File: config.mk
export PLATFORM = asap7
export DESIGN_NAME = controle_varredura_mux
export DESIGN_NICKNAME = d
export VERILOG_FILES = /design/src/rtl/controle_varredura_mux_pkg.sv /design/src/rtl/controle_varredura_mux_divisor_passo.sv /design/src/rtl/controle_varredura_mux.sv
export SDC_FILE = /design/constraint.sdc
export NUM_CORES = 1
export LEC_CHECK = 0
export BUFFER_PORTS_ARGS = -buffer_cell BUFx2_ASAP7_75t_R
export CAP_MARGIN = 20
export CORE_AREA = 1 1 9.1 9.3
export CORNER = BC
export CTS_CLUSTER_SIZE = 12
export DETAILED_ROUTE_END_ITERATION = 8
export DIE_AREA = 0 0 10.1 10.3
export PLACE_DENSITY = 0.74
export SLEW_MARGIN = 20
export SYNTH_ARGS = -nofsm -noshare
export SYNTH_HDL_FRONTEND = slang
export SYNTH_SLANG_ARGS = --single-unit
File: constraint.sdc
# times in ps, capacitances in fF
create_clock -name clock -period 550 [get_ports clock]
set_clock_uncertainty 20 [all_clocks]
set_input_delay 110 -clock clock [delete_from_list [all_inputs] [get_ports clock]]
set_output_delay 110 -clock clock [all_outputs]
set_load 10 [all_outputs]
File: src/rtl/controle_varredura_mux_pkg.sv
// Shared definitions for the Ping-Pong selector-scan datapath.
// Holds the selector range, the frame width and the scan FSM encoding.
package ping_pong_pkg;

  localparam logic [3:0] SEL_PRIMEIRO = 4'd1;
  localparam logic [3:0] SEL_ULTIMO   = 4'd15;
  localparam int         QUADRO_W     = 15;

  typedef enum logic [1:0] {
    PARADO  = 2'd0,
    VARRE   = 2'd1,
    ENTREGA = 2'd2
  } estado_t;

endpackage

File: src/rtl/controle_varredura_mux_divisor_passo.sv
// Dwell counter for the selector scan.
// Counts 0..DIVISOR-1 while enabled and wraps back to 0.
// Ports:
//   clock  - system clock
//   reset  - synchronous active-high reset
//   clear  - forces the count back to 0 (dominates enable)
//   enable - advance the count this clock
//   fim    - terminal count, high while the count equals DIVISOR-1
module divisor_passo #(
  parameter int DIVISOR = 4,
  parameter int CONT_W  = 8
) (
  input  logic clock,
  input  logic reset,
  input  logic clear,
  input  logic enable,
  output logic fim
);

  localparam logic [CONT_W-1:0] TERMINAL = CONT_W'(DIVISOR - 1);

  logic [CONT_W-1:0] r_contador;

  // The count wraps on its own at the terminal value so a running scan
  // needs no extra clear between selector positions.
  always_ff @(posedge clock) begin
    if (reset || clear) begin
      r_contador <= '0;
    end else if (enable) begin
      if (r_contador == TERMINAL) begin
        r_contador <= '0;
      end else begin
        r_contador <= r_contador + 1'b1;
      end
    end
  end

  assign fim = (r_contador == TERMINAL);

endmodule

File: src/rtl/controle_varredura_mux.sv
// Scan controller for the 15-input selector mux of the Ping-Pong datapath.
// Steps seletor through 1..15, dwelling DIVISOR clocks on each position,
// samples saida_mux on the last dwell clock and delivers the 15 samples as
// a frame with a valid/accept handshake.
// Ports:
//   clock, reset   - clock and synchronous active-high reset
//   habilita       - run (1) / stop and abort (0) scanning
//   saida_mux      - mux output for the current seletor
//   seletor        - registered select code, always 1..15
//   passo          - one-cycle pulse after each sample
//   quadro         - last completed frame, bit i sampled at seletor i+1
//   quadro_valido  - quadro holds a frame not yet accepted
//   quadro_aceito  - consumer accept, effective only while quadro_valido
//   ocupado        - FSM is not idle
module controle_varredura_mux
  import ping_pong_pkg::*;
#(
  parameter int DIVISOR = 4,
  parameter int CONT_W  = 8
) (
  input  logic                clock,
  input  logic                reset,
  input  logic                habilita,
  input  logic                saida_mux,
  output logic [3:0]          seletor,
  output logic                passo,
  output logic [QUADRO_W-1:0] quadro,
  output logic                quadro_valido,
  input  logic                quadro_aceito,
  output logic                ocupado
);

  estado_t             r_estado;
  estado_t             w_proximo;
  logic [3:0]          r_seletor;
  logic [QUADRO_W-1:0] r_acumulador;
  logic [QUADRO_W-1:0] r_quadro;
  logic                r_valido;
  logic                r_passo;
  logic                w_varrendo;
  logic                w_fim;
  logic                w_amostra;
  logic                w_ultimo;
  logic [3:0]          w_indice;

  // Counting only happens during an enabled scan; dropping habilita
  // clears the dwell so a restart begins a full dwell period.
  assign w_varrendo = (r_estado == VARRE) && habilita;
  assign w_amostra  = w_varrendo && w_fim;
  assign w_ultimo   = (r_seletor == SEL_ULTIMO);
  assign w_indice   = r_seletor - SEL_PRIMEIRO;

  divisor_passo #(
    .DIVISOR (DIVISOR),
    .CONT_W  (CONT_W)
  ) u_divisor (
    .clock  (clock),
    .reset  (reset),
    .clear  (!w_varrendo),
    .enable (w_varrendo),
    .fim    (w_fim)
  );

  // Next-state logic: an abort wins over a sample on the same edge, and
  // ENTREGA waits for accept regardless of habilita.
  always_comb begin
    w_proximo = r_estado;
    case (r_estado)
      PARADO: begin
        if (habilita) w_proximo = VARRE;
      end
      VARRE: begin
        if (!habilita) begin
          w_proximo = PARADO;
        end else if (w_fim && w_ultimo) begin
          w_proximo = ENTREGA;
        end
      end
      ENTREGA: begin
        if (quadro_aceito) w_proximo = habilita ? VARRE : PARADO;
      end
      default: w_proximo = PARADO;
    endcase
  end

  always_ff @(posedge clock) begin
    if (reset) begin
      r_estado <= PARADO;
    end else begin
      r_estado <= w_proximo;
    end
  end

  // Selector, sample accumulator and frame handshake registers.
  always_ff @(posedge clock) begin
    if (reset) begin
      r_seletor    <= SEL_PRIMEIRO;
      r_acumulador <= '0;
      r_quadro     <= '0;
      r_valido     <= 1'b0;
      r_passo      <= 1'b0;
    end else begin
      r_passo <= w_amostra;
      if (!w_varrendo) begin
        r_seletor    <= SEL_PRIMEIRO;
        r_acumulador <= '0;
      end else if (w_amostra) begin
        if (w_ultimo) begin
          r_seletor    <= SEL_PRIMEIRO;
          r_acumulador <= '0;
          r_quadro     <= {saida_mux, r_acumulador[QUADRO_W-2:0]};
          r_valido     <= 1'b1;
        end else begin
          r_seletor              <= r_seletor + 1'b1;
          r_acumulador[w_indice] <= saida_mux;
        end
      end
      if ((r_estado == ENTREGA) && r_valido && quadro_aceito) begin
        r_valido <= 1'b0;
      end
    end
  end

  assign seletor       = r_seletor;
  assign passo         = r_passo;
  assign quadro        = r_quadro;
  assign quadro_valido = r_valido;
  assign ocupado       = (r_estado != PARADO);

endmodule

==> metrics list, run 1 <==
- Global routing usage summed across all routing layers: 7.53%
* HPWL reported at the end of detailed placement: 429 um
- IR analysis of the VDD net gives a maximum drop of 1110 uV.
* Share of the synthesized netlist area taken by xor and xnor gates: 1.81%
- Pin count of the biggest net entering global routing: 24
* Pre-CTS setup slack: 264 ps
* Antenna Nets Post-Route: 0
- Starting DRT DRC Count: 61
- Vias in the first global route: 2,273
- Pin placement for this block handled 27 I/O pins.
- Sequential-to-total area share from yosys stat: 37.1%
- Overall via count from detail_route: 2,501
- Pwr per Cell Area: 5260 nW/um^2
* Total of cells resized after clock tree synthesis: 0
* Sink of the worst hold path: r_acumulador[6]$_SDFFE_PP0P_
- Initial core utilization: 54.3%
- Synthesized cell area: 35.4 sq um
- Max-cap violation count: 0
* Final Power: 197 uW
- Required time worst endpoint: 420 ps
- Fraction of the mapped netlist area in compound gates: 23.1%
- Type of the most critical hold path: flop to flop
- Timing would allow up to 3090 MHz.
- Synthesized-area fraction occupied by and/or/nand/nor cells: 25.4%
* Worst hold start: r_acumulador[6]$_SDFFE_PP0P_
* Arrival @ worst endpoint: 194 ps
- Worst R2R Start: seletor[3]$_SDFFE_PP0P_
- Global routing finished with a remaining overflow of 0.
* FF-to-FF setup slack: 283 ps
* Clock period minus final worst setup slack: 324 ps
- Counting cells, the worst reg-to-reg path comes to 4.
- CTS H-tree depth: 2
- The analysis attributes to cell leakage a power of 0.0232 uW.
* Count of antenna diodes in the layout: 0
- Area Overhead vs Synth: 5.85%
- Routability congestion estimate: 0.505
- Result of the run: finished, final reports clean
- Filler Cell Count: 351
* Worst Hold Depth: 1
* Count of hold buffers inserted by post-cts repair: 0
* Area leader, netlist: DFFHQNx1
* Total number of placement rows: 30
- Post-route clock period utilization: 58.9%
- Wires add up to 618 um.
- STA classifies the critical path startpoint as a flop.
* CORE AREA: 65.2 sq um
- TritonCTS built the clock tree.
- Portion of synthesized cell area occupied by the leading cell type: 37.1%
* Setup Viol. Count Final: 0
- First-pass detailed-route iteration total: 2
- Counting every instance in the synthesized netlist gives 273.
- The number of placed instances, taps included, is 336.
- Dividing the detail-routed wire length by the instance count gives 1.80 um.
* Most frequent cells in the layout: 45 x DFFHQNx1, 37 x INVx1, 31 x BUFx2
- Floorplan die height: 10.3 um
- Adder-Cell Fraction of Synth Area: 0%
* Flip-flop and latch count after synthesis: 45
- Hold Violations, Final: 0
* Clock Latency Late Sink: 41 ps
* Final routed DRC violation total: 0
* Crit. End Element: output port
- The die covers 104 sq um.
- Setup repair after global routing left no endpoint under its margin.
- Share of async-settable or async-resettable flops after synthesis: 0%
- The worst setup path is of the flop to output port kind.
* Clock Sinks: 45
* Number of nets in the layout: 288
* Total clock buffers created by CTS: 5
* Most frequent standard cell in the layout excluding fill and tap cells: DFFHQNx1
* Fraction of final layout cells with drive strength greater than 1: 31.1%
- Non-Filler Instances: 343
- After synthesis, the largest family of logic cells by area is simple AND/OR/NAND/NOR gates.
- Measured along the x axis, the die boundary spans 10.1 um.
- Once routing completed, OpenROAD measured the worst setup slack at 226 ps.
- The most used flip-flop cell after synthesis is DFFHQNx1.
* Fin Hold WS: 24.0 ps
- Adding up every negative setup slack in the final design gives 0 ps.
- Post-CTS timing repair inserted 0 buffers for setup.
* Slew HR: 65.2%
- When the netlist entered floorplanning its net count stood at 278.
- First-pass GRT wire length: 1050 um
- Clock-pin slew was measured on the worst setup and hold paths at 30 ps.
* Largest cells by area after synthesis: DFFHQNx1 37%, OA211x2 6.9%, AO21x1 5.4%
* Avg Vias per Cell: 7.29
- The endpoint identified for the worst register-to-register timing path is quadro[1]$_SDFFE_PP0P_.
- After synthesis, the netlist uses 37 different library cells.
* Worst slew pin tran: 111 ps
- For this run, the number of Yosys warnings is 1.
* Largest fanout of any net on the critical path: 15
* Total count of max-transition violations in the final report: 0
- Syn Area/Cell: 0.130 sq um
- Number of buffers added on ports: 26
- Clock tree synthesis selected as its root buffer the cell BUFx2.
- The clock passes through at most 2 buffers.
## layer usage
metal  track usage [%]  vias up  routed length (um)
M6                   0        0                   0
M7                   0        -                   0
M4                2.19       22                  58
M3                15.5      169                 311
M1                   -      987                   -
M2                16.6     1323                 230
M5                2.19        0                  17
## cells in the mapped netlist, types with 2 or more instances
cell	number
AND2x2	5
AND3x1	13
AND4x1	18
AND5x1	4
AO21x1	22
AO21x2	3
AO22x1	2
AO31x2	2
AOI211x1	8
AOI21x1	4
BUFx2	8
BUFx3	9
BUFx6f	6
DFFHQNx1	45
INVx1	37
INVx2	3
NAND2x1	8
NAND3x1	2
NOR2x1	9
NOR3x1	2
OA211x2	21
OA21x2	5
OAI21x1	2
OR2x2	5
OR3x1	4
OR4x1	6
OR5x1	8
XNOR2x2	3
## kinds of logic after synthesis
kind of cell	count (synthesis)
and+or+nand+nor	88
AOI/OAI and AO/OA	70
DFF	45
xor gates and xnor gates	4
buffers and inverters	66
## per-stage QoR
step / util, % / instance area [sq um]
CTS: 57.5 / 37.5
detailed placement: 56.5 / 36.8
global placement: 55.9 / 36.4
finish: 57.5 / 37.5
global route: 57.5 / 37.5
floorplan: - / 35.4
## worst max path at each step
stage	depth (start not counted)	from	end
after CTS	2	seletor[1]$_SDFFE_PP0P_	seletor[1]
after global placement	4	u_divisor.r_contador[0]$_SDFFE_PP0P_	quadro[14]$_SDFFE_PP0P_
final	2	seletor[1]$_SDFFE_PP0P_	seletor[1]
after global routing	2	seletor[1]$_SDFFE_PP0P_	seletor[1]
after detailed placement	4	habilita	quadro[1]$_SDFFE_PP0P_
after floorplan	5	habilita	r_acumulador[5]$_SDFFE_PP0P_
## report_power, final
| part | internal [uW] | switching, uW |
|---|---|---|
| Sequential | 123 | 0.849 |
| Clock | 25.8 | 40.0 |
| Combinational | 1.98 | 5.83 |
## registers in the layout, indices dropped and copies added, names as in the netlist
signal / flops
seletor: 4
quadro: 15
r_acumulador: 14
quadro_valido: 1
passo: 1
u_divisor.r_contador: 8
r_estado: 2
## worst max-delay path: stages, from the launching register on
cell	delay, ps
DFFHQNx1	75
INVx1	41
BUFx2	34
## final cells by class
type / count / area [sq um] / area share, %
sequential: 45 / 13.1 / 35.0
inverter: 41 / 1.87 / 4.98
timing repair buffer: 28 / 2.27 / 6.07
clock inverter: 1 / 0.0729 / 0.194
multi-input combinational: 162 / 17.8 / 47.5
clock buffer: 6 / 0.598 / 1.59
tap: 60 / 1.75 / 4.67
No activity file was read; power rests on OpenSTA's default activity.
==> inputs of run 2 (changes only) <==
Settings changed: ABC_AREA set to 1, CORE_AREA 1 1 9.1 9.3 to 1 1 9.3 9.5, DIE_AREA 0 0 10.1 10.3 to 0 0 10.3 10.5.
Clock period 550 ps to 310 ps, I/O delays scaled along.
==> metrics list, run 2 <==
- Clock period minus final worst setup slack: 254 ps
- TritonCTS built the clock tree.
- Overall via count from detail_route: 2,374 (-5.1%)
- The die area came to 108 sq um (+4.0%).
- The tightest hold margin was 17.3 ps (-6.68 ps).
- Leftover overflow at the end of global routing: 0 (unchanged)
- Aggregate negative setup slack: 0 ps (unchanged)
- Compared with the post-synthesis result, the final layout area differs by 8.62%.
- The worst setup path is launched from a flop.
* Starting DRT DRC Count: 52 (-15%)
- The number of buffers between clock root and the deepest sink was 2 (unchanged).
- The number of buffers inserted by port buffering was 26 (unchanged).
* Sequential-to-total area share from yosys stat: 35.3% (-1.8 points)
* Routability congestion estimate: 0.568 (+12%)
- The number of nets at the end of the flow is 326 (+13%).
* Portion of synthesized cell area occupied by the leading cell type: 35.3% (-1.8 points)
* Detailed-route wire length: 575 um (-7.0%)
- The number of DRC violations after detailed routing is 0 (unchanged).
* First-pass detailed-route iteration total: 3 (+1)
- First-pass GRT wire length: 988 um (-5.5%)
- The finished layout cell area was 40.4 sq um (+7.8%).
- Placed cells: 376 (+12%)
* Post-route clock period utilization: 82.0%
- Pwr per Cell Area: 9360 nW/um^2 (+78%)
* Largest fanout of any net on the critical path: 11 (-4)
- Critical setup path kind: flop to output port
- The average cell area after synthesis was 0.124 sq um (-4.1%).
- The area of the mapped netlist is 37.2 sq um (+5.0%).
* Global routing usage summed across all routing layers: 6.89% (-0.64 points)
* Area of placed instances: 39.5 sq um (+7.3%)
- The reported leakage power was 0.0240 uW (+3.7%).
- Worst slew pin tran: 79.4 ps (-32.1 ps)
- Result of the run: finished, final reports clean
- The number of synthesis warnings was 1 (unchanged).
- Total number of placement rows: 31 (+3.3%)
* Antenna Nets Post-Route: 0 (unchanged)
* Crit. End Element: output port
- Max-cap violation count: 0 (unchanged)
- The tightest min-delay check is of the primary input to flop type.
- The total setup buffers inserted after CTS came to 0 (unchanged).
* FF-to-FF setup slack: 66 ps (-217 ps)
* Post-DR wirelength/cell: 1.50 um (-17%)
- In the synthesized netlist, the cells that appear most often are 45 x DFFHQNx1, 42 x INVx1, 26 x NOR2x1.
* Total clock buffers created by CTS: 5 (unchanged)
* Vias in the first global route: 2,260 (-0.57%)
- Post-Syn Nets: 304 (+9.4%)
- Worst Reg2Reg Path Length in Cells: 7 (+3)
- Non-Filler Instances: 384 (+12%)
- The cell sitting at the root of the clock tree is a BUFx2.
- The number of fill cells in the layout came to 400 (+14%).
- Traced cell by cell, the critical path runs through INVx1, BUFx2.
- Arrival @ worst endpoint: 172 ps (-22 ps)
- Flip-flop and latch count after synthesis: 45 (unchanged)
- The proportion of layout cells with a drive suffix above 1 was 27.0% (-4.1 points).
- The total number of clock tree sinks was 45 (unchanged).
- In the synthesized netlist the dominant register cell turns out to be DFFHQNx1.
- Hold Violations, Final: 0 (unchanged)
- CORE AREA: 69.2 sq um (+6.1%)
* Area leader, netlist: DFFHQNx1
- Fmax: 3930 MHz
* RSZ-0062 raised after global routing: no
- The via count normalized by instance count was 6.18 (-15%).
* Required time worst endpoint: 228 ps (-192 ps)
- Post-synthesis cell count: 299 (+9.5%)
- Yosys instantiated no cell more often than DFFHQNx1.
* Clock Latency Late Sink: 41 ps (about the same)
- The number of pins exceeding their max-slew limit in the final report is 0 (unchanged).
- The worst hold path stage count came to 2 (+1).
- The share of flip-flops with an asynchronous set or reset after synthesis came to 0% (unchanged).
* Pin count of the biggest net entering global routing: 22 (-8.3%)
- The CTS clock-pin slew for the worst setup and hold paths was 30 ps (about the same).
- The post-cts gate resize count came to 0 (unchanged).
- The number of buffers inserted by hold repair at cts was 0 (unchanged).
- Most frequent standard cell in the layout excluding fill and tap cells: DFFHQNx1
* Number of top-level pins: 27 (unchanged)
- The number of flip-flops under the largest register name was 15 (unchanged).
- Floorplan die height: 10.5 um (+1.9%)
* Horizontal die dimension: 10.3 um (+2.0%)
- The remaining max-slew budget at the tightest pin is 75.2% (+10 points).
* HPWL reported at the end of detailed placement: 427 um (-0.35%)
- Delay of the slowest cell on the worst path: 64 ps (-11 ps)
- Most frequent cells in the layout: 45 x DFFHQNx1, 42 x INVx1, 32 x BUFx2
* Largest cells by area after synthesis: DFFHQNx1 35%, AOI21x1 6.9%, OAI21x1 6.3%
- Initial core utilization: 53.8% (-0.55 points)
* Setup Viol. Count Final: 0 (unchanged)
* CTS H-tree depth: 2 (unchanged)
- Count of antenna diodes in the layout: 0 (unchanged)
- Cell at the slowest stage of the critical path: DFFHQNx1
- Number of distinct library cell variants in the gate-level netlist after synthesis: 31 (-16%)
- The maximum resistive drop on vdd is 1850 uV (+66%).
[run 2: kinds of logic (layout without fill, tap and decap cells)]
family	Yosys count	in the layout	synth area share (%)
xor gates and xnor gates	1	1	0.431
buffers and inverters	62	85	10.6
and+or+nand+nor	133	133	36.5
DFF	45	45	35.3
AOI/OAI and AO/OA	58	58	17.2
[run 2: final timing paths]
check | to | from
worst max-delay path | seletor[1] | seletor[1]$_SDFFE_PP0P_
worst min-delay path | r_estado[1]$_SDFFE_PP0P_ | reset
worst max register to register | seletor[2]$_SDFFE_PP0P_ | u_divisor.r_contador[0]$_SDFFE_PP0P_
worst min register to register | quadro_valido$_SDFFE_PP0P_ | quadro_valido$_SDFFE_PP0P_
[run 2: layout make-up]
class / count / area [sq um] / share of cell area [%]
clock buffer: 8 / 0.904 / 2.24
tap: 62 / 1.81 / 4.47
inverter: 47 / 2.19 / 5.41
sequential: 45 / 13.1 / 32.5
timing repair buffer: 30 / 2.25 / 5.56
multi-input combinational: 192 / 20.1 / 49.8
[run 2: power breakdown]
part           internal [uW]  switching, uW
registers                218          0.819
logic                   4.78           13.7
clock network           69.8           71.1
[run 2: per-stage QoR]
step | total power [uW] | util [%] | worst slack, ps
after detailed placement | 246 | 57.1 | 60.6
after floorplan | 244 | - | 97.7
after CTS | 379 | 58.4 | 55.0
after global routing | 386 | 58.4 | 48.5
final | 378 | 58.4 | 55.7
after global placement | 246 | 57.1 | 61.3
[run 2: per-layer routing]
| metal | track usage (%) | vias to the layer above | wire (um) |
|---|---|---|---|
| M1 | - | 1002 | - |
| M4 | 1.91 | 22 | 40 |
| M7 | 0 | - | 0 |
| M6 | 0 | 0 | 0 |
| M3 | 14.2 | 93 | 276 |
| M2 | 15.6 | 1257 | 244 |
| M5 | 1.64 | 0 | 14 |
[run 2: worst max-delay path: cells and delay by family, from the launching register on]
| family | cells | cell delay [ps] |
|---|---|---|
| buffers and inverters | 2 | 65 |
| flip-flops | 1 | 64 |
